File: config.mk
export PLATFORM = ihp-sg13g2
export DESIGN_NAME = mem_access_ctrl_flat
export DESIGN_NICKNAME = d
export VERILOG_FILES = /design/src/rtl/mem_access_ctrl_if.sv /design/src/rtl/mem_access_ctrl.sv /design/src/flat_wrapper.sv
export SDC_FILE = /design/constraint.sdc
export NUM_CORES = 1
export LEC_CHECK = 0
export ABC_AREA = 1
export BUFFER_PORTS_ARGS = -buffer_cell sg13g2_buf_2
export CAP_MARGIN = 30
export CORE_MARGIN = 24
export CORE_UTILIZATION = 39
export CTS_CLUSTER_SIZE = 4
export DETAILED_ROUTE_END_ITERATION = 10
export GPL_TIMING_DRIVEN = 1
export MAX_ROUTING_LAYER = Metal4
export SYNTH_ARGS = -nofsm -noshare
export SYNTH_HDL_FRONTEND = slang
export SYNTH_SLANG_ARGS = --single-unit
File: constraint.sdc
create_clock -name clk -period 1.4 [get_ports clk]
set_input_delay 0.21 -clock clk [delete_from_list [all_inputs] [get_ports clk]]
set_output_delay 0.21 -clock clk [all_outputs]
set_load 0.05 [all_outputs]
File: src/rtl/mem_access_ctrl_if.sv
// -----------------------------------------------------------------------------
// mem_access_ctrl_if
// Bundles the CPU-side request/response handshake and the data-memory bus of
// mem_access_ctrl into one interface.
//
// Modports:
//   slave  - the controller: takes requests and read data, drives the response
//            and the memory strobes/address/write data.
//   master - the environment (CPU memory stage plus data memory): drives
//            requests and read data, observes the response and the memory bus.
//
// Signals:
//   req_valid/req_ready   request handshake
//   req_write/req_size/req_signed/req_addr/req_wdata   request fields
//   resp_valid/resp_rdata/resp_fault                   completion
//   mem_addr/mem_wdata/mem_write/mem_read/mem_rdata    word-wide memory bus
// -----------------------------------------------------------------------------
interface mem_access_ctrl_if #(
    parameter int ADDR_W = 32
);
    logic              req_valid;
    logic              req_ready;
    logic              req_write;
    logic [1:0]        req_size;
    logic              req_signed;
    logic [ADDR_W-1:0] req_addr;
    logic [31:0]       req_wdata;
    logic              resp_valid;
    logic [31:0]       resp_rdata;
    logic              resp_fault;
    logic [ADDR_W-1:0] mem_addr;
    logic [31:0]       mem_wdata;
    logic              mem_write;
    logic              mem_read;
    logic [31:0]       mem_rdata;

    modport slave (
        input  req_valid, req_write, req_size, req_signed, req_addr, req_wdata,
        input  mem_rdata,
        output req_ready, resp_valid, resp_rdata, resp_fault,
        output mem_addr, mem_wdata, mem_write, mem_read
    );

    modport master (
        output req_valid, req_write, req_size, req_signed, req_addr, req_wdata,
        output mem_rdata,
        input  req_ready, resp_valid, resp_rdata, resp_fault,
        input  mem_addr, mem_wdata, mem_write, mem_read
    );
endinterface

File: src/rtl/mem_access_ctrl.sv
// -----------------------------------------------------------------------------
// mem_access_ctrl
// Load/store sequencer between the CPU memory stage and a word-wide data
// memory. Accepts one byte/halfword/word request at a time, performs sub-word
// stores as read-modify-write, and returns big-endian lane-extracted,
// sign/zero-extended load data.
//
// Ports:
//   clk    system clock, rising edge
//   rst_n  asynchronous active-low reset
//   bus    mem_access_ctrl_if.slave (request, response and memory bus)
//
// Configuration macro: MEM_ACCESS_CTRL_MISALIGN_TRAP_EN
//   defined   - misaligned halfword/word requests complete with resp_fault and
//               issue no memory strobe.
//   undefined - resp_fault stays 0; misaligned low address bits are ignored.
// -----------------------------------------------------------------------------
module mem_access_ctrl #(
    parameter int ADDR_W = 32
) (
    input  logic                  clk,
    input  logic                  rst_n,
    mem_access_ctrl_if.slave      bus
);
    typedef enum logic [2:0] {
        S_IDLE,
        S_RD,
        S_WAIT,
        S_WR,
        S_RESP
    } state_t;

    state_t            r_state;
    logic              r_write;
    logic [1:0]        r_size;
    logic              r_signed;
    logic [1:0]        r_offset;
    logic [15:0]       r_wdata;

    logic              r_req_ready;
    logic              r_resp_valid;
    logic [31:0]       r_resp_rdata;
    logic              r_resp_fault;
    logic [ADDR_W-1:0] r_mem_addr;
    logic [31:0]       r_mem_wdata;
    logic              r_mem_write;
    logic              r_mem_read;

    logic              w_fault;
    logic [1:0]        w_offset;
    logic [7:0]        w_lane_byte;
    logic [15:0]       w_lane_half;
    logic [31:0]       w_load_data;
    logic [31:0]       w_merged;

    assign bus.req_ready  = r_req_ready;
    assign bus.resp_valid = r_resp_valid;
    assign bus.resp_rdata = r_resp_rdata;
    assign bus.resp_fault = r_resp_fault;
    assign bus.mem_addr   = r_mem_addr;
    assign bus.mem_wdata  = r_mem_wdata;
    assign bus.mem_write  = r_mem_write;
    assign bus.mem_read   = r_mem_read;

    // Request decode: fault detection and the lane offset actually used.
    // Halfwords only look at addr[1] and words at no low bits, so a request
    // that is not faulted always lands on a naturally aligned lane.
    always_comb begin
        // NOTE: every always_comb output gets a default first so no path can infer a latch.
        w_fault  = 1'b0;
        w_offset = 2'b00;
        if (bus.req_size == 2'b00) begin
            w_offset = bus.req_addr[1:0];
        end else if (bus.req_size == 2'b01) begin
            w_offset = {bus.req_addr[1], 1'b0};
        end
`ifdef MEM_ACCESS_CTRL_MISALIGN_TRAP_EN
        if (bus.req_size == 2'b01) begin
            w_fault = bus.req_addr[0];
        end else if (bus.req_size[1]) begin
            w_fault = |bus.req_addr[1:0];
        end
`else
        w_fault = 1'b0;
`endif
    end

    // Big-endian lane extraction for loads and lane merge for sub-word stores,
    // both working on the word returned by memory during WAIT.
    always_comb begin
        w_lane_byte = 8'h00;
        case (r_offset)
            2'd0:    w_lane_byte = bus.mem_rdata[31:24];
            2'd1:    w_lane_byte = bus.mem_rdata[23:16];
            2'd2:    w_lane_byte = bus.mem_rdata[15:8];
            default: w_lane_byte = bus.mem_rdata[7:0];
        endcase
        w_lane_half = r_offset[1] ? bus.mem_rdata[15:0] : bus.mem_rdata[31:16];

        if (r_size[1]) begin
            w_load_data = bus.mem_rdata;
        end else if (r_size[0]) begin
            w_load_data = {{16{r_signed & w_lane_half[15]}}, w_lane_half};
        end else begin
            w_load_data = {{24{r_signed & w_lane_byte[7]}}, w_lane_byte};
        end

        w_merged = bus.mem_rdata;
        if (r_size == 2'b00) begin
            case (r_offset)
                2'd0:    w_merged[31:24] = r_wdata[7:0];
                2'd1:    w_merged[23:16] = r_wdata[7:0];
                2'd2:    w_merged[15:8]  = r_wdata[7:0];
                default: w_merged[7:0]   = r_wdata[7:0];
            endcase
        end else if (r_offset[1]) begin
            w_merged[15:0] = r_wdata;
        end else begin
            w_merged[31:16] = r_wdata;
        end
    end

    // Sequencer. Every output is a register loaded together with the state it
    // belongs to, so strobes are glitch-free and mutually exclusive.
    always_ff @(posedge clk or negedge rst_n) begin
        if (!rst_n) begin
            r_state      <= S_IDLE;
            r_write      <= 1'b0;
            r_size       <= 2'b00;
            r_signed     <= 1'b0;
            r_offset     <= 2'b00;
            r_wdata      <= 16'h0000;
            r_req_ready  <= 1'b1;
            r_resp_valid <= 1'b0;
            r_resp_rdata <= 32'h0;
            r_resp_fault <= 1'b0;
            r_mem_addr   <= '0;
            r_mem_wdata  <= 32'h0;
            r_mem_write  <= 1'b0;
            r_mem_read   <= 1'b0;
        end else begin
            // NOTE: sequential state uses non-blocking assignments so every register samples pre-edge values.
            case (r_state)
                S_IDLE: begin
                    if (bus.req_valid) begin
                        r_write      <= bus.req_write;
                        r_size       <= bus.req_size;
                        r_signed     <= bus.req_signed;
                        r_offset     <= w_offset;
                        r_wdata      <= bus.req_wdata[15:0];
                        r_req_ready  <= 1'b0;
                        r_resp_rdata <= 32'h0;
                        if (w_fault) begin
                            r_resp_valid <= 1'b1;
                            r_resp_fault <= 1'b1;
                            r_state      <= S_RESP;
                        end else begin
                            r_mem_addr <= {bus.req_addr[ADDR_W-1:2], 2'b00};
                            if (bus.req_write && bus.req_size[1]) begin
                                // Full-word store needs no read; write it as given.
                                r_mem_wdata <= bus.req_wdata;
                                r_mem_write <= 1'b1;
                                r_state     <= S_WR;
                            end else begin
                                r_mem_read <= 1'b1;
                                r_state    <= S_RD;
                            end
                        end
                    end
                end
                S_RD: begin
                    r_mem_read <= 1'b0;
                    r_state    <= S_WAIT;
                end
                S_WAIT: begin
                    if (r_write) begin
                        r_mem_wdata <= w_merged;
                        r_mem_write <= 1'b1;
                        r_state     <= S_WR;
                    end else begin
                        r_resp_rdata <= w_load_data;
                        r_resp_valid <= 1'b1;
                        r_state      <= S_RESP;
                    end
                end
                S_WR: begin
                    r_mem_write  <= 1'b0;
                    r_resp_valid <= 1'b1;
                    r_state      <= S_RESP;
                end
                S_RESP: begin
                    r_resp_valid <= 1'b0;
                    r_resp_fault <= 1'b0;
                    r_resp_rdata <= 32'h0;
                    r_mem_addr   <= '0;
                    r_mem_wdata  <= 32'h0;
                    r_req_ready  <= 1'b1;
                    r_state      <= S_IDLE;
                end
                default: begin
                    r_resp_valid <= 1'b0;
                    r_resp_fault <= 1'b0;
                    r_mem_write  <= 1'b0;
                    r_mem_read   <= 1'b0;
                    r_req_ready  <= 1'b1;
                    r_state      <= S_IDLE;
                end
            endcase
        end
    end
endmodule
File: src/flat_wrapper.sv
// flat-port wrapper written by rule: the top's interface ports become plain ports
module mem_access_ctrl_flat 
#(
    parameter int ADDR_W = 32
)
  (clk, rst_n, bus_req_valid, bus_req_write, bus_req_size, bus_req_signed, bus_req_addr, bus_req_wdata, bus_mem_rdata, bus_req_ready, bus_resp_valid, bus_resp_rdata, bus_resp_fault, bus_mem_addr, bus_mem_wdata, bus_mem_write, bus_mem_read);
  mem_access_ctrl_if #(.ADDR_W(ADDR_W)) bus_i ();
  input  logic clk;
  input  logic rst_n;
  input wire logic [$bits(bus_i.req_valid)-1:0] bus_req_valid;
  input wire logic [$bits(bus_i.req_write)-1:0] bus_req_write;
  input wire logic [$bits(bus_i.req_size)-1:0] bus_req_size;
  input wire logic [$bits(bus_i.req_signed)-1:0] bus_req_signed;
  input wire logic [$bits(bus_i.req_addr)-1:0] bus_req_addr;
  input wire logic [$bits(bus_i.req_wdata)-1:0] bus_req_wdata;
  input wire logic [$bits(bus_i.mem_rdata)-1:0] bus_mem_rdata;
  output wire logic [$bits(bus_i.req_ready)-1:0] bus_req_ready;
  output wire logic [$bits(bus_i.resp_valid)-1:0] bus_resp_valid;
  output wire logic [$bits(bus_i.resp_rdata)-1:0] bus_resp_rdata;
  output wire logic [$bits(bus_i.resp_fault)-1:0] bus_resp_fault;
  output wire logic [$bits(bus_i.mem_addr)-1:0] bus_mem_addr;
  output wire logic [$bits(bus_i.mem_wdata)-1:0] bus_mem_wdata;
  output wire logic [$bits(bus_i.mem_write)-1:0] bus_mem_write;
  output wire logic [$bits(bus_i.mem_read)-1:0] bus_mem_read;
  assign bus_i.req_valid = bus_req_valid;
  assign bus_i.req_write = bus_req_write;
  assign bus_i.req_size = bus_req_size;
  assign bus_i.req_signed = bus_req_signed;
  assign bus_i.req_addr = bus_req_addr;
  assign bus_i.req_wdata = bus_req_wdata;
  assign bus_i.mem_rdata = bus_mem_rdata;
  assign bus_req_ready = bus_i.req_ready;
  assign bus_resp_valid = bus_i.resp_valid;
  assign bus_resp_rdata = bus_i.resp_rdata;
  assign bus_resp_fault = bus_i.resp_fault;
  assign bus_mem_addr = bus_i.mem_addr;
  assign bus_mem_wdata = bus_i.mem_wdata;
  assign bus_mem_write = bus_i.mem_write;
  assign bus_mem_read = bus_i.mem_read;
  mem_access_ctrl #(.ADDR_W(ADDR_W)) u_core (.clk(clk), .rst_n(rst_n), .bus(bus_i));
endmodule
File: ihp-sg13g2_excerpts/config.mk
# From ihp-sg13g2/config.mk (excerpt)
# A value set with ?= is a default, which the design's own settings replace.
export DONT_USE_CELLS += \
sg13g2_lgcp_1 \
sg13g2_sighold \
sg13g2_slgcp_1 \
sg13g2_dfrbp_2
export CORE_MARGIN ?= 17.5
export PLACE_DENSITY ?= 0.65
export MIN_ROUTING_LAYER    ?= Metal2
export MAX_ROUTING_LAYER    ?= Metal5
File: ihp-sg13g2_excerpts/tech.lef
# From ihp-sg13g2/lef/sg13g2_tech.lef (excerpt)
LAYER Metal1
  TYPE ROUTING ;
  DIRECTION HORIZONTAL ;
  PITCH 0.42 ;
  WIDTH 0.16 ;
END Metal1
LAYER Metal2
  TYPE ROUTING ;
  DIRECTION VERTICAL ;
  PITCH 0.48 ;
  WIDTH 0.20 ;
END Metal2
LAYER Metal3
  TYPE ROUTING ;
  DIRECTION HORIZONTAL ;
  PITCH 0.42 ;
  WIDTH 0.20 ;
END Metal3
LAYER Metal4
  TYPE ROUTING ;
  DIRECTION VERTICAL ;
  PITCH 0.48 ;
  WIDTH 0.20 ;
END Metal4
LAYER Metal5
  TYPE ROUTING ;
  DIRECTION HORIZONTAL ;
  PITCH 0.42 ;
  WIDTH 0.20 ;
END Metal5
# From ihp-sg13g2/lef/sg13g2_stdcell.lef (excerpt)
SITE CoreSite
  CLASS CORE ;
  SIZE 0.48 BY 3.78 ;
END CoreSite
File: ihp-sg13g2_excerpts/setRC.tcl
# From ihp-sg13g2/setRC.tcl (excerpt)
# kohm/um and pF/um, for estimates until the routed wires are extracted.
set_layer_rc -layer Metal2 -resistance 2.53519E-03 -capacitance 1.69121E-04
set_layer_rc -layer Metal3 -resistance 1.54329E-03 -capacitance 1.82832E-04
set_layer_rc -layer Metal4 -resistance 6.31424E-04 -capacitance 1.66454E-04
set_layer_rc -layer Metal5 -resistance 6.84051E-04 -capacitance 8.57431E-05
set_wire_rc -signal -resistance 2.07259E-03 -capacitance 1.73072E-04
set_wire_rc -clock -resistance 2.48603E-03 -capacitance 1.44812E-04
File: ihp-sg13g2_excerpts/cells.lib
/* An excerpt, not the whole library; the values are those that the flow read. It holds, for a
   selection of cell families, the type with the most instances after synthesis of run 1. It also
   covers part of the worst setup path after layout of run 1. Some of that path's arcs have their
   delay table, with only the index points near the path's slews and loads. Of an arc's conditions,
   only those that set its delay on the path are kept. Further tables are examples, with their first
   few index points only. Everything else is left out. */
/* ihp-sg13g2/lib/sg13g2_stdcell_typ_1p20V_25C.lib */
library (sg13g2_stdcell_typ_1p20V_25C) {
  delay_model : table_lookup;
  capacitive_load_unit (1,pf);
  leakage_power_unit : "1pW";
  time_unit : "1ns";
  voltage_unit : "1V";
  nom_temperature : 25;
  nom_voltage : 1.2;
  operating_conditions (sg13g2_stdcell_typ_1p20V_25C) {
    process : 1;
    temperature : 25;
    voltage : 1.2;
  }
  power_lut_template (POWER_7x7ds1) {
    variable_1 : input_transition_time;
    variable_2 : total_output_net_capacitance;
  }
  lu_table_template (TIMING_DELAY_7x7ds1) {
    variable_1 : input_net_transition;
    variable_2 : total_output_net_capacitance;
  }
  power_lut_template (passive_POWER_7x1ds1) {
    variable_1 : input_transition_time;
  }
  cell (sg13g2_a21oi_1) {
    area : 9.072;
    pin (Y) {
      direction : "output";
      function : "!((A1*A2)+B1)";
      timing () {
        related_pin : "B1";
        timing_sense : negative_unate;
        timing_type : combinational;
        when : "(A1 * !A2)";
        cell_rise (TIMING_DELAY_7x7ds1) {
          index_1 ("0.0186, 0.0966");
          index_2 ("0.001, 0.0234");
          values ( \
            "0.0442518, 0.177882", \
            "0.0714742, 0.213119" \
          );
        }
      }
    }
    pin (A1) {
      direction : "input";
      capacitance : 0.00301392;
    }
    pin (A2) {
      direction : "input";
      capacitance : 0.00304949;
    }
    pin (B1) {
      direction : "input";
      capacitance : 0.00287829;
    }
  }
  cell (sg13g2_a22oi_1) {
    area : 10.8486;
    pin (Y) {
      direction : "output";
      function : "!((A1*A2)+(B1*B2))";
      timing () {
        related_pin : "B1";
        timing_sense : negative_unate;
        timing_type : combinational;
        when : "(A1 * !A2)";
        cell_rise (TIMING_DELAY_7x7ds1) {
          index_1 ("0.0186, 0.0966, 0.174, 0.3294");
          index_2 ("0.001, 0.0234, 0.039");
          values ( \
            "0.0570122, 0.189285, 0.279486", \
            "0.0875936, 0.225227, 0.315707", \
            "0.108453, 0.259634, 0.350844", \
            "0.1374, 0.321113, 0.41991" \
          );
        }
      }
    }
    pin (A1) {
      direction : "input";
      capacitance : 0.00310361;
    }
    pin (A2) {
      direction : "input";
      capacitance : 0.00309569;
    }
    pin (B1) {
      direction : "input";
      capacitance : 0.00303787;
    }
    pin (B2) {
      direction : "input";
      capacitance : 0.00301539;
    }
  }
  cell (sg13g2_buf_1) {
    area : 7.2576;
    pin (X) {
      direction : "output";
      function : "A";
      timing () {
        related_pin : "A";
        timing_sense : positive_unate;
        timing_type : combinational;
        cell_fall (TIMING_DELAY_7x7ds1) {
          index_1 ("0.0186, 0.0966, 0.174");
          index_2 ("0.001, 0.0234, 0.039");
          values ( \
            "0.0526983, 0.107891, 0.142774", \
            "0.0854813, 0.142136, 0.177085", \
            "0.105421, 0.163464, 0.198522" \
          );
        }
      }
    }
    pin (A) {
      direction : "input";
      capacitance : 0.00226339;
    }
  }
  cell (sg13g2_dfrbpq_1) {
    area : 48.9888;
    cell_leakage_power : 510.516;
    pin (Q) {
      direction : "output";
      function : "IQ";
      timing () {
        related_pin : "CLK";
        timing_sense : non_unate;
        timing_type : rising_edge;
        cell_fall (TIMING_DELAY_7x7ds1) {
          index_1 ("0.0186, 0.0966, 0.174");
          index_2 ("0.0234, 0.039");
          values ( \
            "0.209118, 0.243731", \
            "0.246853, 0.281603", \
            "0.272107, 0.306819" \
          );
        }
      }
    }
    pin (CLK) {
      direction : "input";
      capacitance : 0.00276968;
      internal_power () {
        rise_power (passive_POWER_7x1ds1) {
          index_1 ("0.0186, 0.0966");
          values ( \
            "0.0110468, 0.0106605" \
          );
        }
      }
    }
    pin (D) {
      direction : "input";
      capacitance : 0.00141962;
    }
    pin (RESET_B) {
      direction : "input";
      capacitance : 0.00508666;
    }
    ff (IQ,IQN) {
      clear : "RESET_B'";
      clocked_on : "CLK";
      next_state : "D";
    }
  }
  cell (sg13g2_inv_1) {
    area : 5.4432;
    cell_leakage_power : 63.0032;
    pin (Y) {
      direction : "output";
      function : "!(A)";
    }
    pin (A) {
      direction : "input";
      capacitance : 0.00286745;
    }
  }
  cell (sg13g2_nand2_1) {
    area : 7.2576;
    cell_leakage_power : 81.2456;
    pin (Y) {
      direction : "output";
      function : "!(A*B)";
      internal_power () {
        related_pin : "B";
        rise_power (POWER_7x7ds1) {
          index_1 ("0.0186, 0.0966, 0.174");
          index_2 ("0.001, 0.0234");
          values ( \
            "0.00191815, 0.00206323", \
            "0.00176814, 0.00192937", \
            "0.00188254, 0.00186873" \
          );
        }
      }
    }
    pin (A) {
      direction : "input";
      capacitance : 0.00288593;
    }
    pin (B) {
      direction : "input";
      capacitance : 0.00297812;
    }
  }
  cell (sg13g2_nand2_2) {
    area : 10.8864;
    pin (Y) {
      direction : "output";
      function : "!(A*B)";
      timing () {
        related_pin : "A";
        timing_sense : negative_unate;
        timing_type : combinational;
        cell_fall (TIMING_DELAY_7x7ds1) {
          index_1 ("0.0966, 0.174, 0.3294");
          index_2 ("0.001, 0.0468");
          values ( \
            "0.0486642, 0.169885", \
            "0.0604594, 0.205843", \
            "0.0763355, 0.262417" \
          );
        }
      }
    }
    pin (A) {
      direction : "input";
      capacitance : 0.00559162;
    }
    pin (B) {
      direction : "input";
      capacitance : 0.00571313;
    }
  }
  cell (sg13g2_nor2_2) {
    area : 10.8864;
    pin (Y) {
      direction : "output";
      function : "!(A+B)";
      timing () {
        related_pin : "B";
        timing_sense : negative_unate;
        timing_type : combinational;
        cell_rise (TIMING_DELAY_7x7ds1) {
          index_1 ("0.0186, 0.0966");
          index_2 ("0.001, 0.0234, 0.039");
          values ( \
            "0.0310609, 0.0993172, 0.144975", \
            "0.0515849, 0.133242, 0.179925" \
          );
        }
      }
    }
    pin (A) {
      direction : "input";
      capacitance : 0.00580332;
    }
    pin (B) {
      direction : "input";
      capacitance : 0.00560432;
    }
  }
  cell (sg13g2_o21ai_1) {
    area : 9.072;
    pin (Y) {
      direction : "output";
      function : "!((A1+A2)*B1)";
      timing () {
        related_pin : "B1";
        timing_sense : negative_unate;
        timing_type : combinational;
        when : "(!A1 * A2)";
        cell_fall (TIMING_DELAY_7x7ds1) {
          index_1 ("0.0186, 0.0966, 0.174");
          index_2 ("0.001, 0.0234, 0.039");
          values ( \
            "0.0305325, 0.125421, 0.189685", \
            "0.0513187, 0.164905, 0.230136", \
            "0.0623565, 0.198658, 0.268314" \
          );
        }
      }
    }
    pin (A1) {
      direction : "input";
      capacitance : 0.00337155;
    }
    pin (A2) {
      direction : "input";
      capacitance : 0.0033406;
    }
    pin (B1) {
      direction : "input";
      capacitance : 0.00320963;
    }
  }
}
# --- Use of the excerpt's cells after synthesis of run 1 ---
synth_cell_usage:
  columns: ["lib_cell", "count", "total_area_um2"]
  rows:
  - ["nand2_1", 186, 1349.9]
  - ["dfrbpq_1", 123, 6025.6]
  - ["inv_1", 99, 538.9]
  - ["o21ai_1", 91, 825.6]
  - ["a21oi_1", 74, 671.3]
  - ["a22oi_1", 34, 368.9]
  - ["nand2_2", 19, 206.8]
  - ["nor2_2", 14, 152.4]
  - ["buf_1", 9, 65.3]
  - ["types not in the excerpt (20)", 130, 1457.0]
  - ["all cells", 779, 11661.7]

# --- Cell delays on the worst setup path of the routed design of run 1 ---
# Loads are pin plus wire capacitance. Wire resistance can move a delay away from a plain table lookup.
layout_path_start:
  path_kind: "register -> register"
  launch_clk_at_ns: 0.3645
layout_path_arcs:
  columns: ["lib_cell", "arc", "edges", "input_wire_delay_ns", "input_slew_ns", "fanout", "load_pF", "arc_delay_ns"]
  rows:
  - ["dfrbpq_1", "CLK to Q", "rise to fall", 0.0000, 0.0242, 5, 0.0272, 0.2201]
  - ["nor2_2", "B to Y", "fall to rise", 0.0003, 0.0889, 4, 0.0203, 0.1186]
  - ["nand2_2", "A to Y", "rise to fall", 0.0002, 0.1069, 2, 0.0125, 0.0814]
  - ["buf_1", "A to X", "fall to fall", 0.0001, 0.0611, 6, 0.0286, 0.1379]
  - ["buf_1", "A to X", "fall to fall", 0.0004, 0.0946, 6, 0.0297, 0.1548]
  - ["buf_1", "A to X", "fall to fall", 0.0007, 0.0981, 5, 0.0185, 0.1300]
  - ["a21oi_1", "B1 to Y", "fall to rise", 0.0001, 0.0665, 1, 0.0083, 0.1063]
  - ["o21ai_1", "B1 to Y", "rise to fall", 0.0001, 0.0978, 1, 0.0141, 0.1179]
  - ["a22oi_1", "B1 to Y", "fall to rise", 0.0003, 0.1069, 1, 0.0019, 0.0961]
layout_path_end:
  t_arrival_ns: 1.5299
  t_required_ns: 1.6332
  path_slack_ns: 0.1033

==> results of run 1 <==
layout make-up:
type	count	area share (%)
clock buffer	49	9.805
clock inverter	5	0.1774
inverter	105	3.938
multi-input combinational	506	29.04
sequential	123	39.28
tie	3	0.1419
timing repair buffer	302	17.62
synth_stat cells, drive strengths merged:
master and n:
inv 105, a22oi 34, nor2b 2, tielo 1
a21o 3, nand3 25, nand2 205, nand2b 6
mux2 9, nor2 48, nand4 1, buf 44
and3 2, dfrbpq 123, a21oi 77, nor3 2
and2 1, o21ai 91
flip-flops by register name, indices dropped and copies added (netlist names):
signal,flops
u_core.r_size,2
u_core.bus.mem_wdata,32
u_core.r_offset,2
u_core.bus.mem_read,1
u_core.r_state,3
u_core.bus.mem_addr,30
u_core.r_write,1
u_core.bus.resp_rdata,32
u_core.bus.req_ready,1
u_core.bus.resp_valid,1
u_core.r_signed,1
u_core.bus.mem_write,1
u_core.r_wdata,16
layout by cell type, fill, tap and decap left out:
cell,count
inv_2,2
dfrbpq_1,123
nand2_2,19
inv_8,1
buf_8,36
a22oi_1,34
a21oi_2,3
nand4_1,1
and3_1,2
buf_2,211
o21ai_1,91
a21oi_1,74
inv_1,104
dlygate4sd3_1,8
and2_1,1
nand3_1,25
nor2b_1,2
nand2b_1,5
buf_1,79
buf_4,1
nor2_2,15
mux2_1,9
nand2_1,186
inv_4,3
nor3_2,2
tielo,3
a21o_1,3
nand2b_2,1
nor2_1,33
buf_16,16
metrics by stage:
step	setup slack, ns	area (um^2)	cells	utilization (%)
floorplan	0.3514	11680	781	-
global route	0.009855	15340	1093	52.19
global placement	0.03665	13650	1030	46.44
detailed placement	0.05212	13660	1031	46.47
CTS	0.05344	15290	1091	52.01
finish	0.1033	15340	1093	52.19
power by group through the flow:
stage / logic (W) / clock network, W / registers, W
floorplan: 0.00376 / 0 / 0.00941
global placement: 0.00757 / 0 / 0.00768
detailed placement: 0.00764 / 0 / 0.00768
CTS: 0.00767 / 0.00479 / 0.00767
global route: 0.00837 / 0.00498 / 0.00779
finish: 0.00765 / 0.00477 / 0.00766
cell families (layout without fill, tap and decap cells):
kind of cell / count (synthesis) / after routing / synth area share (%)
compound gates: 205 / 205 / 16.70
buf+inv: 149 / 461 / 10.18
flops: 123 / 123 / 51.67
mux: 9 / 9 / 1.400
other cells: 1 / 3 / 0.06223
simple gates: 292 / 292 / 19.99
layer usage:
layer   track usage, %  vias to the layer above  routed length (um)
Metal5               -                        -                   0
Metal1               -                     3231                   -
Metal4          0.1725                        0                1066
Metal2           19.52                     2826               15220
Metal3           15.31                      154               15820
worst reg2reg max path, stage by stage (launching register included):
cell,delay (ns)
dfrbpq_1,0.22
nor2_2,0.12
nand2_2,0.08
buf_1,0.14
buf_1,0.16
buf_1,0.13
a21oi_1,0.11
o21ai_1,0.12
a22oi_1,0.10
repair_timing:
item                                   CTS  global route
endpoints found under the hold margin    6             2
resized for setup                        0             5
setup buffers                            0             0
hold buffers                             6             2
setup endpoints to repair                0            19
worst max-delay path by stage:
stage / cells after the start / endpoint / slack, ns / from
2_1_floorplan: 11 / u_core.bus.mem_wdata[17]$_DFFE_PN0P_ / 0.35 / u_core.r_state[0]$_DFFE_PN0P_
3_3_place_gp: 7 / u_core.bus.mem_wdata[31]$_DFFE_PN0P_ / 0.04 / u_core.r_state[2]$_DFFE_PN0P_
3_5_place_dp: 7 / u_core.bus.mem_wdata[31]$_DFFE_PN0P_ / 0.05 / u_core.r_state[2]$_DFFE_PN0P_
4_1_cts: 7 / u_core.bus.mem_wdata[31]$_DFFE_PN0P_ / 0.05 / u_core.r_state[2]$_DFFE_PN0P_
5_1_grt: 8 / u_core.bus.mem_wdata[20]$_DFFE_PN0P_ / 0.01 / u_core.r_state[2]$_DFFE_PN0P_
6_report: 8 / u_core.bus.mem_wdata[20]$_DFFE_PN0P_ / 0.10 / u_core.r_state[2]$_DFFE_PN0P_
==> qor.txt, run 1 <==
Input/output buffers - 200
Crit share post-route - 92.62%
Die height - 220.9 um
Sw Ratio - 36.49%
Largest net degree at the start of global routing - 17
CTS H-tree lvls - 5
Root buffer cell - buf_8
Hold Path End - u_core.bus.mem_addr[31]$_DFFE_PN0P_
Clock share of power - 23.8%
Total grt overflow - 0
Internal - 0.01275 W
Total Power - 0.02007 W
Reg clk slew, reported paths - 0.02 ns
Clock net sink count - 123
Register-to-Register Setup Slack - 0.10 ns
Seq/Total Area, Yosys - 51.67%
WL final - 32110 um
Top cells by area, synth - dfrbpq_1 (52%), nand2_1 (12%), o21ai_1 (7.1%)
Critical Path RT - 1.63 ns
Fillers - 1711
CP max-delay cell - dfrbpq_1
CP Class - reg -> reg
TritonCTS Buffers - 49
Crit Path Max Fanout - 6
Max-fanout violation count - 1
Cell taking the most area after synthesis - dfrbpq_1
Maximum buffer depth of the clock tree - 3
Relative slew slack - 88.96%
Vias in the first global route - 6563
Multi-input logic area - 4454 um^2
# IOs - 204
Ys Warns - 1
Initial drt markers - 327
MaxCap Viol Count - 0
Skew-Pair Late Insertion Delay - 0.36 ns
Total track usage - 11.98%
Antenna Nets Post-Route - 0
Violated checks - max-fanout violations
FF+latch area - 6026 um^2
DP HPWL - 26350 um
Psw - 0.007325 W
Hold Violations, Final - 0
Die area - 48810 um^2
N_taps - 0
Final min period - 1.297 ns
Peak Freq - 771.2 MHz
First-pass GRT wire length - 46890 um
Largest delay share family, worst path - buffers and inverters
First-pass detailed-route iteration total - 4
RR Endpoint - u_core.bus.mem_wdata[20]$_DFFE_PN0P_
Startpoint Class - flip-flop
Clk_skew - 0.005173 ns
Via-to-Cell Ratio - 5.683
Post-DR wirelength/cell - 29.38 um
WP data arrival - 1.53 ns
Crit-path cells - nor2_2 > nand2_2 > buf_1 > buf_1 > buf_1 > a21oi_1 > o21ai_1 > a22oi_1
Core area - 29390 um^2
CTS tree - built
Final nets - 1193
Post-synthesis cell type count - 29
Outcome - complete, but fails checks
Hold Startpoint - bus_req_addr[31]
Buf/Inv on CP - 3
Gate power share - 38.1%
Hold_ws - 0.01720 ns
Worst hold path type - in -> reg
Cell count of the worst reg-to-reg path - 8
CP peak stage delay - 0.22 ns
Remaining DRCs - 0
Final TNS setup - 0 ns
Initial antenna violation count - 0
Gate Count Post-Synth - 779
RSZ-0062 raised after global routing - no
Layout cell share with drive strength beyond 1 - 28.36%
Yosys reg bits - 123
Setup Viol. Count Final - 0
Crit-path most repeated cell - buf_1
Gpl congestion - 0.7388
Reg power frac - 38.1%
Number of diodes - 0
Rows - 45
Setup crit end kind - flip-flop
Starting Density - 39.68%
Hold Crit Depth - 3
PwrDens - 1309 nW/um^2
Mapped Area - 11660 um^2
Critical R2R Launch - u_core.r_state[2]$_DFFE_PN0P_
Worst Max-Slew Pin Slew - 0.2769 ns
Post-synth top area share - 51.67%
Pins over their slew limit - 0
Synthesis-to-layout area growth - 31.53%
Syn avg cell area - 14.97 um^2
Leakage power - 981.1 nW
Vias after detailed routing - 6211
Worst IR drop on VDD - 0.02183 V
Die Width - 220.9 um
(Power assumes the default switching activity.)
==> run 2, diff against run 1 <==
--- a/config.mk
+++ b/config.mk
@@ -8,6 +8,7 @@
 export ABC_AREA = 1
 export BUFFER_PORTS_ARGS = -buffer_cell sg13g2_buf_2
 export CAP_MARGIN = 30
+export CORE_ASPECT_RATIO = 1.1
 export CORE_MARGIN = 24
 export CORE_UTILIZATION = 39
 export CTS_CLUSTER_SIZE = 4
==> qor.txt, run 2 (synthesis gave the netlist of run 1 again) <==
Outcome - complete, but fails checks
Largest net degree at the start of global routing - 17 (unchanged)
Routed Metal3 length - 15730 um (-0.59%)
Die height - 229.4 um (+3.8%)
Final nets - 1177 (-1.3%)
Metal4 wire length - 703 um (-34%)
Antenna Nets Post-Route - 0 (unchanged)
Total track usage - 11.93% (-0.048 points)
Hold Violations, Final - 0 (unchanged)
Max-fanout violation count - 1 (unchanged)
Crit share post-route - 90.06% (-2.6 points)
TritonCTS Buffers - 49 (unchanged)
Die Width - 212.9 um (-3.6%)
Pins over their slew limit - 0 (unchanged)
Leakage power - 972.4 nW (-0.89%)
DP HPWL - 25990 um (-1.4%)
CTS tree - built
Fillers - 1734 (+1.3%)
Crit path launch - u_core.r_offset[1]$_DFFE_PN0P_
Final TNS setup - 0 ns (unchanged)
Critical R2R Launch - u_core.r_offset[1]$_DFFE_PN0P_
Post-CTS Setup Inserts - 0 (unchanged)
PwrDens - 1323 nW/um^2 (+1.1%)
Setup Viol. Count Final - 0 (unchanged)
Critical Path RT - 1.65 ns (+0.02 ns)
Synthesis-to-layout area growth - 30.13%
MaxCap Viol Count - 0 (unchanged)
Hold Crit Depth - 3 (unchanged)
Input/output buffers - 200 (unchanged)
Die area - 48830 um^2 (about the same)
Total grt overflow - 0 (unchanged)
Register-to-Register Setup Slack - 0.14 ns (+0.04 ns)
Worst hold path type - in -> reg
Final core occ - 51.89% (-0.30 points)
Vias in the first global route - 6531 (-0.49%)
Relative slew slack - 85.98% (-3.0 points)
Layout cell share with drive strength beyond 1 - 28.88% (+0.51 points)
N_taps - 0 (unchanged)
Setup crit end kind - flip-flop
Maximum buffer depth of the clock tree - 3 (unchanged)
Most frequent cells in the layout - buf_2 (211), nand2_1 (186), dfrbpq_1 (123)
RR Endpoint - u_core.bus.resp_rdata[27]$_DFFE_PN0P_
Reg clk slew, reported paths - 0.02 ns (about the same)
Gpl congestion - 0.7209 (-2.4%)
Root buffer cell - buf_8
WP data arrival - 1.51 ns (-0.02 ns)
Clk_skew - 0.004752 ns (-0.0004213 ns)
Hold Path End - u_core.bus.mem_addr[16]$_DFFE_PN0P_
Crit Path Max Fanout - 8 (+2)
RSZ-0062 raised after global routing - no
# IOs - 204 (unchanged)
Initial antenna violation count - 0 (unchanged)
Number of diodes - 0 (unchanged)
Hold_ws - 0.01627 ns (-0.0009319 ns)
Final min period - 1.261 ns (-0.03587 ns)
Skew-Pair Late Insertion Delay - 0.37 ns (about the same)
Worst Max-Slew Pin Slew - 0.3517 ns (+0.07472 ns)
Starting Density - 39.87% (+0.19 points)
CP Class - reg -> reg
First-pass GRT wire length - 46430 um (-0.98%)
Clock net sink count - 123 (unchanged)
Rows - 47 (+4.4%)
Worst IR drop on VDD - 0.01870 V (-14%)
Violated checks - max-fanout violations
Vias after detailed routing - 6041 (-2.7%)
Cell count of the worst reg-to-reg path - 12 (+4)
Startpoint Class - flip-flop
WL final - 31730 um (-1.2%)
Initial drt markers - 297 (-9.2%)
CTS H-tree lvls - 5 (unchanged)
First-pass detailed-route iteration total - 4 (unchanged)
Peak Freq - 793.1 MHz (+2.8%)
Commonest non-fill, non-tap cell in the layout - buf_2
Post-DR wirelength/cell - 29.46 um (+0.27%)
Wire length on Metal2 - 15300 um (+0.48%)
Via-to-Cell Ratio - 5.609 (-1.3%)
Remaining DRCs - 0 (unchanged)
Core area - 29250 um^2 (-0.49%)
Hold Startpoint - bus_req_addr[16]
-- run 2: cell count changes in the layout (fill, tap and decap cells not counted) --
cell / delta
buf_8: -1
dlygate4sd3_1: -5
buf_1: -13
nor3_1: +1
nor3_2: -1
buf_4: +3
-- run 2: power breakdown --
group,switching (W),internal [W]
Sequential,0.000612,0.00702
Clock,0.00137,0.00339
Combinational,0.00534,0.00234
Total,0.00732,0.0128
-- run 2: repair_timing --
item / CTS / global route
setup endpoints to repair: 0 / 14
endpoints found under the hold margin: 3 / 0
resized for setup: 0 / 4
hold buffers: 3 / 0
-- run 2: worst max-delay path: stages, from the launching register on --
cell	delay, ns
dfrbpq_1	0.29
inv_8	0.06
nand2_2	0.03
nand2_1	0.07
nand2_2	0.05
nand2_2	0.05
nand2_2	0.09
nand2_2	0.07
nand2_2	0.04
buf_1	0.21
nand2_2	0.08
nand2_1	0.05
nand2_1	0.04
-- run 2: worst max-delay path by stage --
stage | to | slack (ns) | cells past startpoint
6_report | u_core.bus.resp_rdata[27]$_DFFE_PN0P_ | 0.14 | 12
5_1_grt | u_core.bus.resp_rdata[24]$_DFFE_PN0P_ | 0.02 | 12
4_1_cts | u_core.bus.mem_addr[3]$_DFFE_PN0P_ | 0.09 | 7
3_5_place_dp | u_core.bus.mem_addr[3]$_DFFE_PN0P_ | 0.07 | 7
3_3_place_gp | u_core.bus.mem_addr[3]$_DFFE_PN0P_ | 0.1 | 7
2_1_floorplan | u_core.bus.mem_wdata[17]$_DFFE_PN0P_ | 0.35 | 11
-- run 2: area by class of cell --
type                       count  area (um^2)  area share (%)
inverter                     105        604.2           3.981
multi-input combinational    506         4447           29.30
sequential                   123         6026           39.70
clock buffer                  49         1504           9.910
timing repair buffer         286         2547           16.78
clock inverter                 5        27.22          0.1793
tie                            3        21.77          0.1435
-- run 2: metal layers --
metal | GRT usage, % | up-vias | part of all wire, %
Metal5 | - | - | 0
Metal2 | 19.69 | 2748 | 48
Metal1 | - | 3206 | -
Metal3 | 15.18 | 87 | 50
Metal4 | 0 | 0 | 2.2
-- run 2: per-stage QoR --
step / cells / power (W) / setup slack (ns) / cell area, um^2
after floorplan: 781 / 0.01317 / 0.3514 / 11680
after global placement: 1018 / 0.01525 / 0.09702 / 13570
after detailed placement: 1020 / 0.01534 / 0.06998 / 13590
after CTS: 1077 / 0.02012 / 0.08671 / 15170
after global routing: 1077 / 0.02110 / 0.01590 / 15180
final: 1077 / 0.02007 / 0.1392 / 15180
==> run 3, diff against run 2 <==
--- a/config.mk
+++ b/config.mk
@@ -5,7 +5,6 @@
 export SDC_FILE = /design/constraint.sdc
 export NUM_CORES = 1
 export LEC_CHECK = 0
-export ABC_AREA = 1
 export BUFFER_PORTS_ARGS = -buffer_cell sg13g2_buf_2
 export CAP_MARGIN = 30
 export CORE_ASPECT_RATIO = 1.1
==> qor.txt, run 3 <==
Pre-CTS WS - 0.1505 ns (+0.08051 ns)
Post-synth top area share - 54.93% (+3.3 points)
Seq/Total Area, Yosys - 54.93% (+3.3 points)
Setup ws final - 0.1274 ns (-0.01179 ns)
Max-fanout violation count - 1 (unchanged)
Via-to-Cell Ratio - 6.183 (+10%)
Fillers - 1457 (-16%)
Synthesis-to-layout area growth - 37.57%
Buf/Inv on CP - 4 (+2)
Initial antenna violation count - 0 (unchanged)
Vias in the first global route - 6004 (-8.1%)
Clock net sink count - 123 (unchanged)
Antenna Nets Post-Route - 0 (unchanged)
Critical Path RT - 1.63 ns (-0.02 ns)
Setup crit end kind - flip-flop
Total track usage - 12.09% (+0.16 points)
Crit-path cells - dlygate4sd3_1 > buf_2 > mux2_1 > mux2_1 > nand4_1 > buf_1 > buf_1 > nand2_1
Setup Viol. Count Final - 0 (unchanged)
Root buffer cell - buf_8
Worst hold path type - in -> reg
Initial drt markers - 362 (+22%)
Die area - 46560 um^2 (-4.6%)
Hold Violations, Final - 0 (unchanged)
Relative slew slack - 86.12% (+0.14 points)
Die height - 223.9 um (-2.4%)
CP max-delay cell - dlygate4sd3_1
Pins over their slew limit - 0 (unchanged)
Top cells by area, synth - dfrbpq_1 (55%), a22oi_1 (12%), mux2_1 (6.5%)
Fin cells - 957 (-11%)
CP Class - in -> reg
Peak Freq - 785.8 MHz (-0.93%)
Number of diodes - 0 (unchanged)
Cells after DPL - 866 (-15%)
Yosys reg bits - 123 (unchanged)
Input/output buffers - 200 (unchanged)
Worst Max-Slew Pin Slew - 0.3481 ns (-0.003546 ns)
Post-synth top cells - dfrbpq_1 (123), a22oi_1 (118), inv_1 (59)
Post-CTS Setup Inserts - 0 (unchanged)
# IOs - 204 (unchanged)
Count leader, synth - dfrbpq_1
Starting Density - 40.36% (+0.49 points)
Largest net degree at the start of global routing - 17 (unchanged)
Final min period - 1.273 ns (+0.01179 ns)
Reg clk slew, reported paths - 0.02 ns (about the same)
Post-synth top flop - dfrbpq_1
WP data arrival - 1.50 ns (about the same)
Ys Warns - 1 (unchanged)
Clk_skew - 0.02262 ns (+0.01786 ns)
TritonCTS Buffers - 49 (unchanged)
Commonest non-fill, non-tap cell in the layout - buf_2
First-pass GRT wire length - 44970 um (-3.1%)
Vias after detailed routing - 5917 (-2.1%)
Maximum buffer depth of the clock tree - 3 (unchanged)
Cell taking the most area after synthesis - dfrbpq_1
First-pass detailed-route iteration total - 5 (+1)
Crit Path Max Fanout - 8 (unchanged)
Layout cell share with drive strength beyond 1 - 28.42% (-0.45 points)
Final TNS setup - 0 ns (unchanged)
Mapped Area - 10970 um^2 (-5.9%)
Total grt overflow - 0 (unchanged)
Post-DR wirelength/cell - 33.41 um (+13%)
Largest delay share family, worst path - buffers and inverters
RSZ-0062 raised after global routing - no
Leakage power - 883.0 nW (-9.2%)
CP peak stage delay - 0.38 ns (+0.09 ns)
Worst IR drop on VDD - 0.01843 V (-1.4%)
Skew-Pair Late Insertion Delay - 0.38 ns (about the same)
Final nets - 1057 (-10%)
N_taps - 0 (unchanged)
DP HPWL - 25110 um (-3.4%)
CTS tree - built
MaxCap Viol Count - 0 (unchanged)
Crit share post-route - 90.90% (+0.84 points)
PwrDens - 1272 nW/um^2 (-3.9%)
Syn avg cell area - 17.53 um^2 (+17%)
CTS H-tree lvls - 5 (unchanged)
Gpl congestion - 0.7420 (+2.9%)
Die Width - 207.9 um (-2.3%)
Remaining DRCs - 0 (unchanged)
Gate Count Post-Synth - 626 (-20%)
Post-synthesis cell type count - 31 (+6.9%)
Rows - 45 (-4.3%)
Most frequent cells in the layout - buf_2 (210), dfrbpq_1 (123), a22oi_1 (118)
Core area - 27190 um^2 (-7.0%)
Violated checks - max-fanout violations
Outcome - complete, but fails checks
WL final - 31970 um (+0.77%)
Startpoint Class - input port
[run 3: where the power goes]
| group | internal, W | switching [W] |
|---|---|---|
| combinational | 0.00240 | 0.00456 |
| clock | 0.00339 | 0.00136 |
| sequential | 0.00683 | 0.000651 |
| total | 0.0126 | 0.00657 |
[run 3: layout make-up]
class                      count  area, um^2  area share [%]
sequential                   123        6026           39.92
multi-input combinational    385        4015           26.60
timing repair buffer         332        3173           21.02
clock buffer                  49        1504           9.964
inverter                      60       328.4           2.175
clock inverter                 5       27.22          0.1803
tie                            3       21.77          0.1442
[run 3: metal layers]
metal | up-vias | routed length (um) | track usage, %
Metal5 | - | 0 | -
Metal4 | 0 | 933 | 0
Metal2 | 2768 | 15340 | 19.82
Metal1 | 2981 | - | -
Metal3 | 168 | 15700 | 15.61
[run 3: stage by stage]
stage | utilization [%] | power [W] | instance area (um^2) | hold slack (ns)
2_1_floorplan | - | 0.01227 | 10990 | 0.2818
3_3_place_gp | 47.64 | 0.01426 | 12950 | 0.2776
3_5_place_dp | 47.64 | 0.01431 | 12950 | 0.2785
4_1_cts | 53.27 | 0.01910 | 14480 | 0.01220
5_1_grt | 55.52 | 0.02010 | 15100 | 0.0002043
6_report | 55.52 | 0.01920 | 15100 | 0.05088
[run 3: cells by family after synthesis]
group                  synth area share (%)
and+or+nand+nor                       10.40
AOI/OAI and AO/OA                     19.68
DFF                                   54.93
muxes                                 6.451
other                               0.06616
buffers and inverters                 8.469
[run 3: what timing repair did]
action	CTS	global route
resized for setup	0	3
endpoints found under the hold margin	0	37
setup endpoints to repair	0	15
hold buffers	0	37
[run 3: worst paths after layout]
kind / start / endpoint / slack, ns / cells after the start
max reg2reg: u_core.r_size[0]$_DFFE_PN0P_ / u_core.bus.mem_wdata[5]$_DFFE_PN0P_ / 0.15 / 5
min in group asynchronous: rst_n / u_core.r_wdata[10]$_DFFE_PN0P_ / 0.12 / 1
max in group asynchronous: rst_n / u_core.bus.resp_rdata[2]$_DFFE_PN0P_ / 0.78 / 3
min: bus_req_wdata[13] / u_core.r_wdata[13]$_DFFE_PN0P_ / 0.05 / 2
max: bus_mem_rdata[7] / u_core.bus.resp_rdata[26]$_DFFE_PN0P_ / 0.13 / 8
min reg2reg: u_core.bus.resp_rdata[5]$_DFFE_PN0P_ / u_core.bus.resp_rdata[5]$_DFFE_PN0P_ / 0.29 / 2
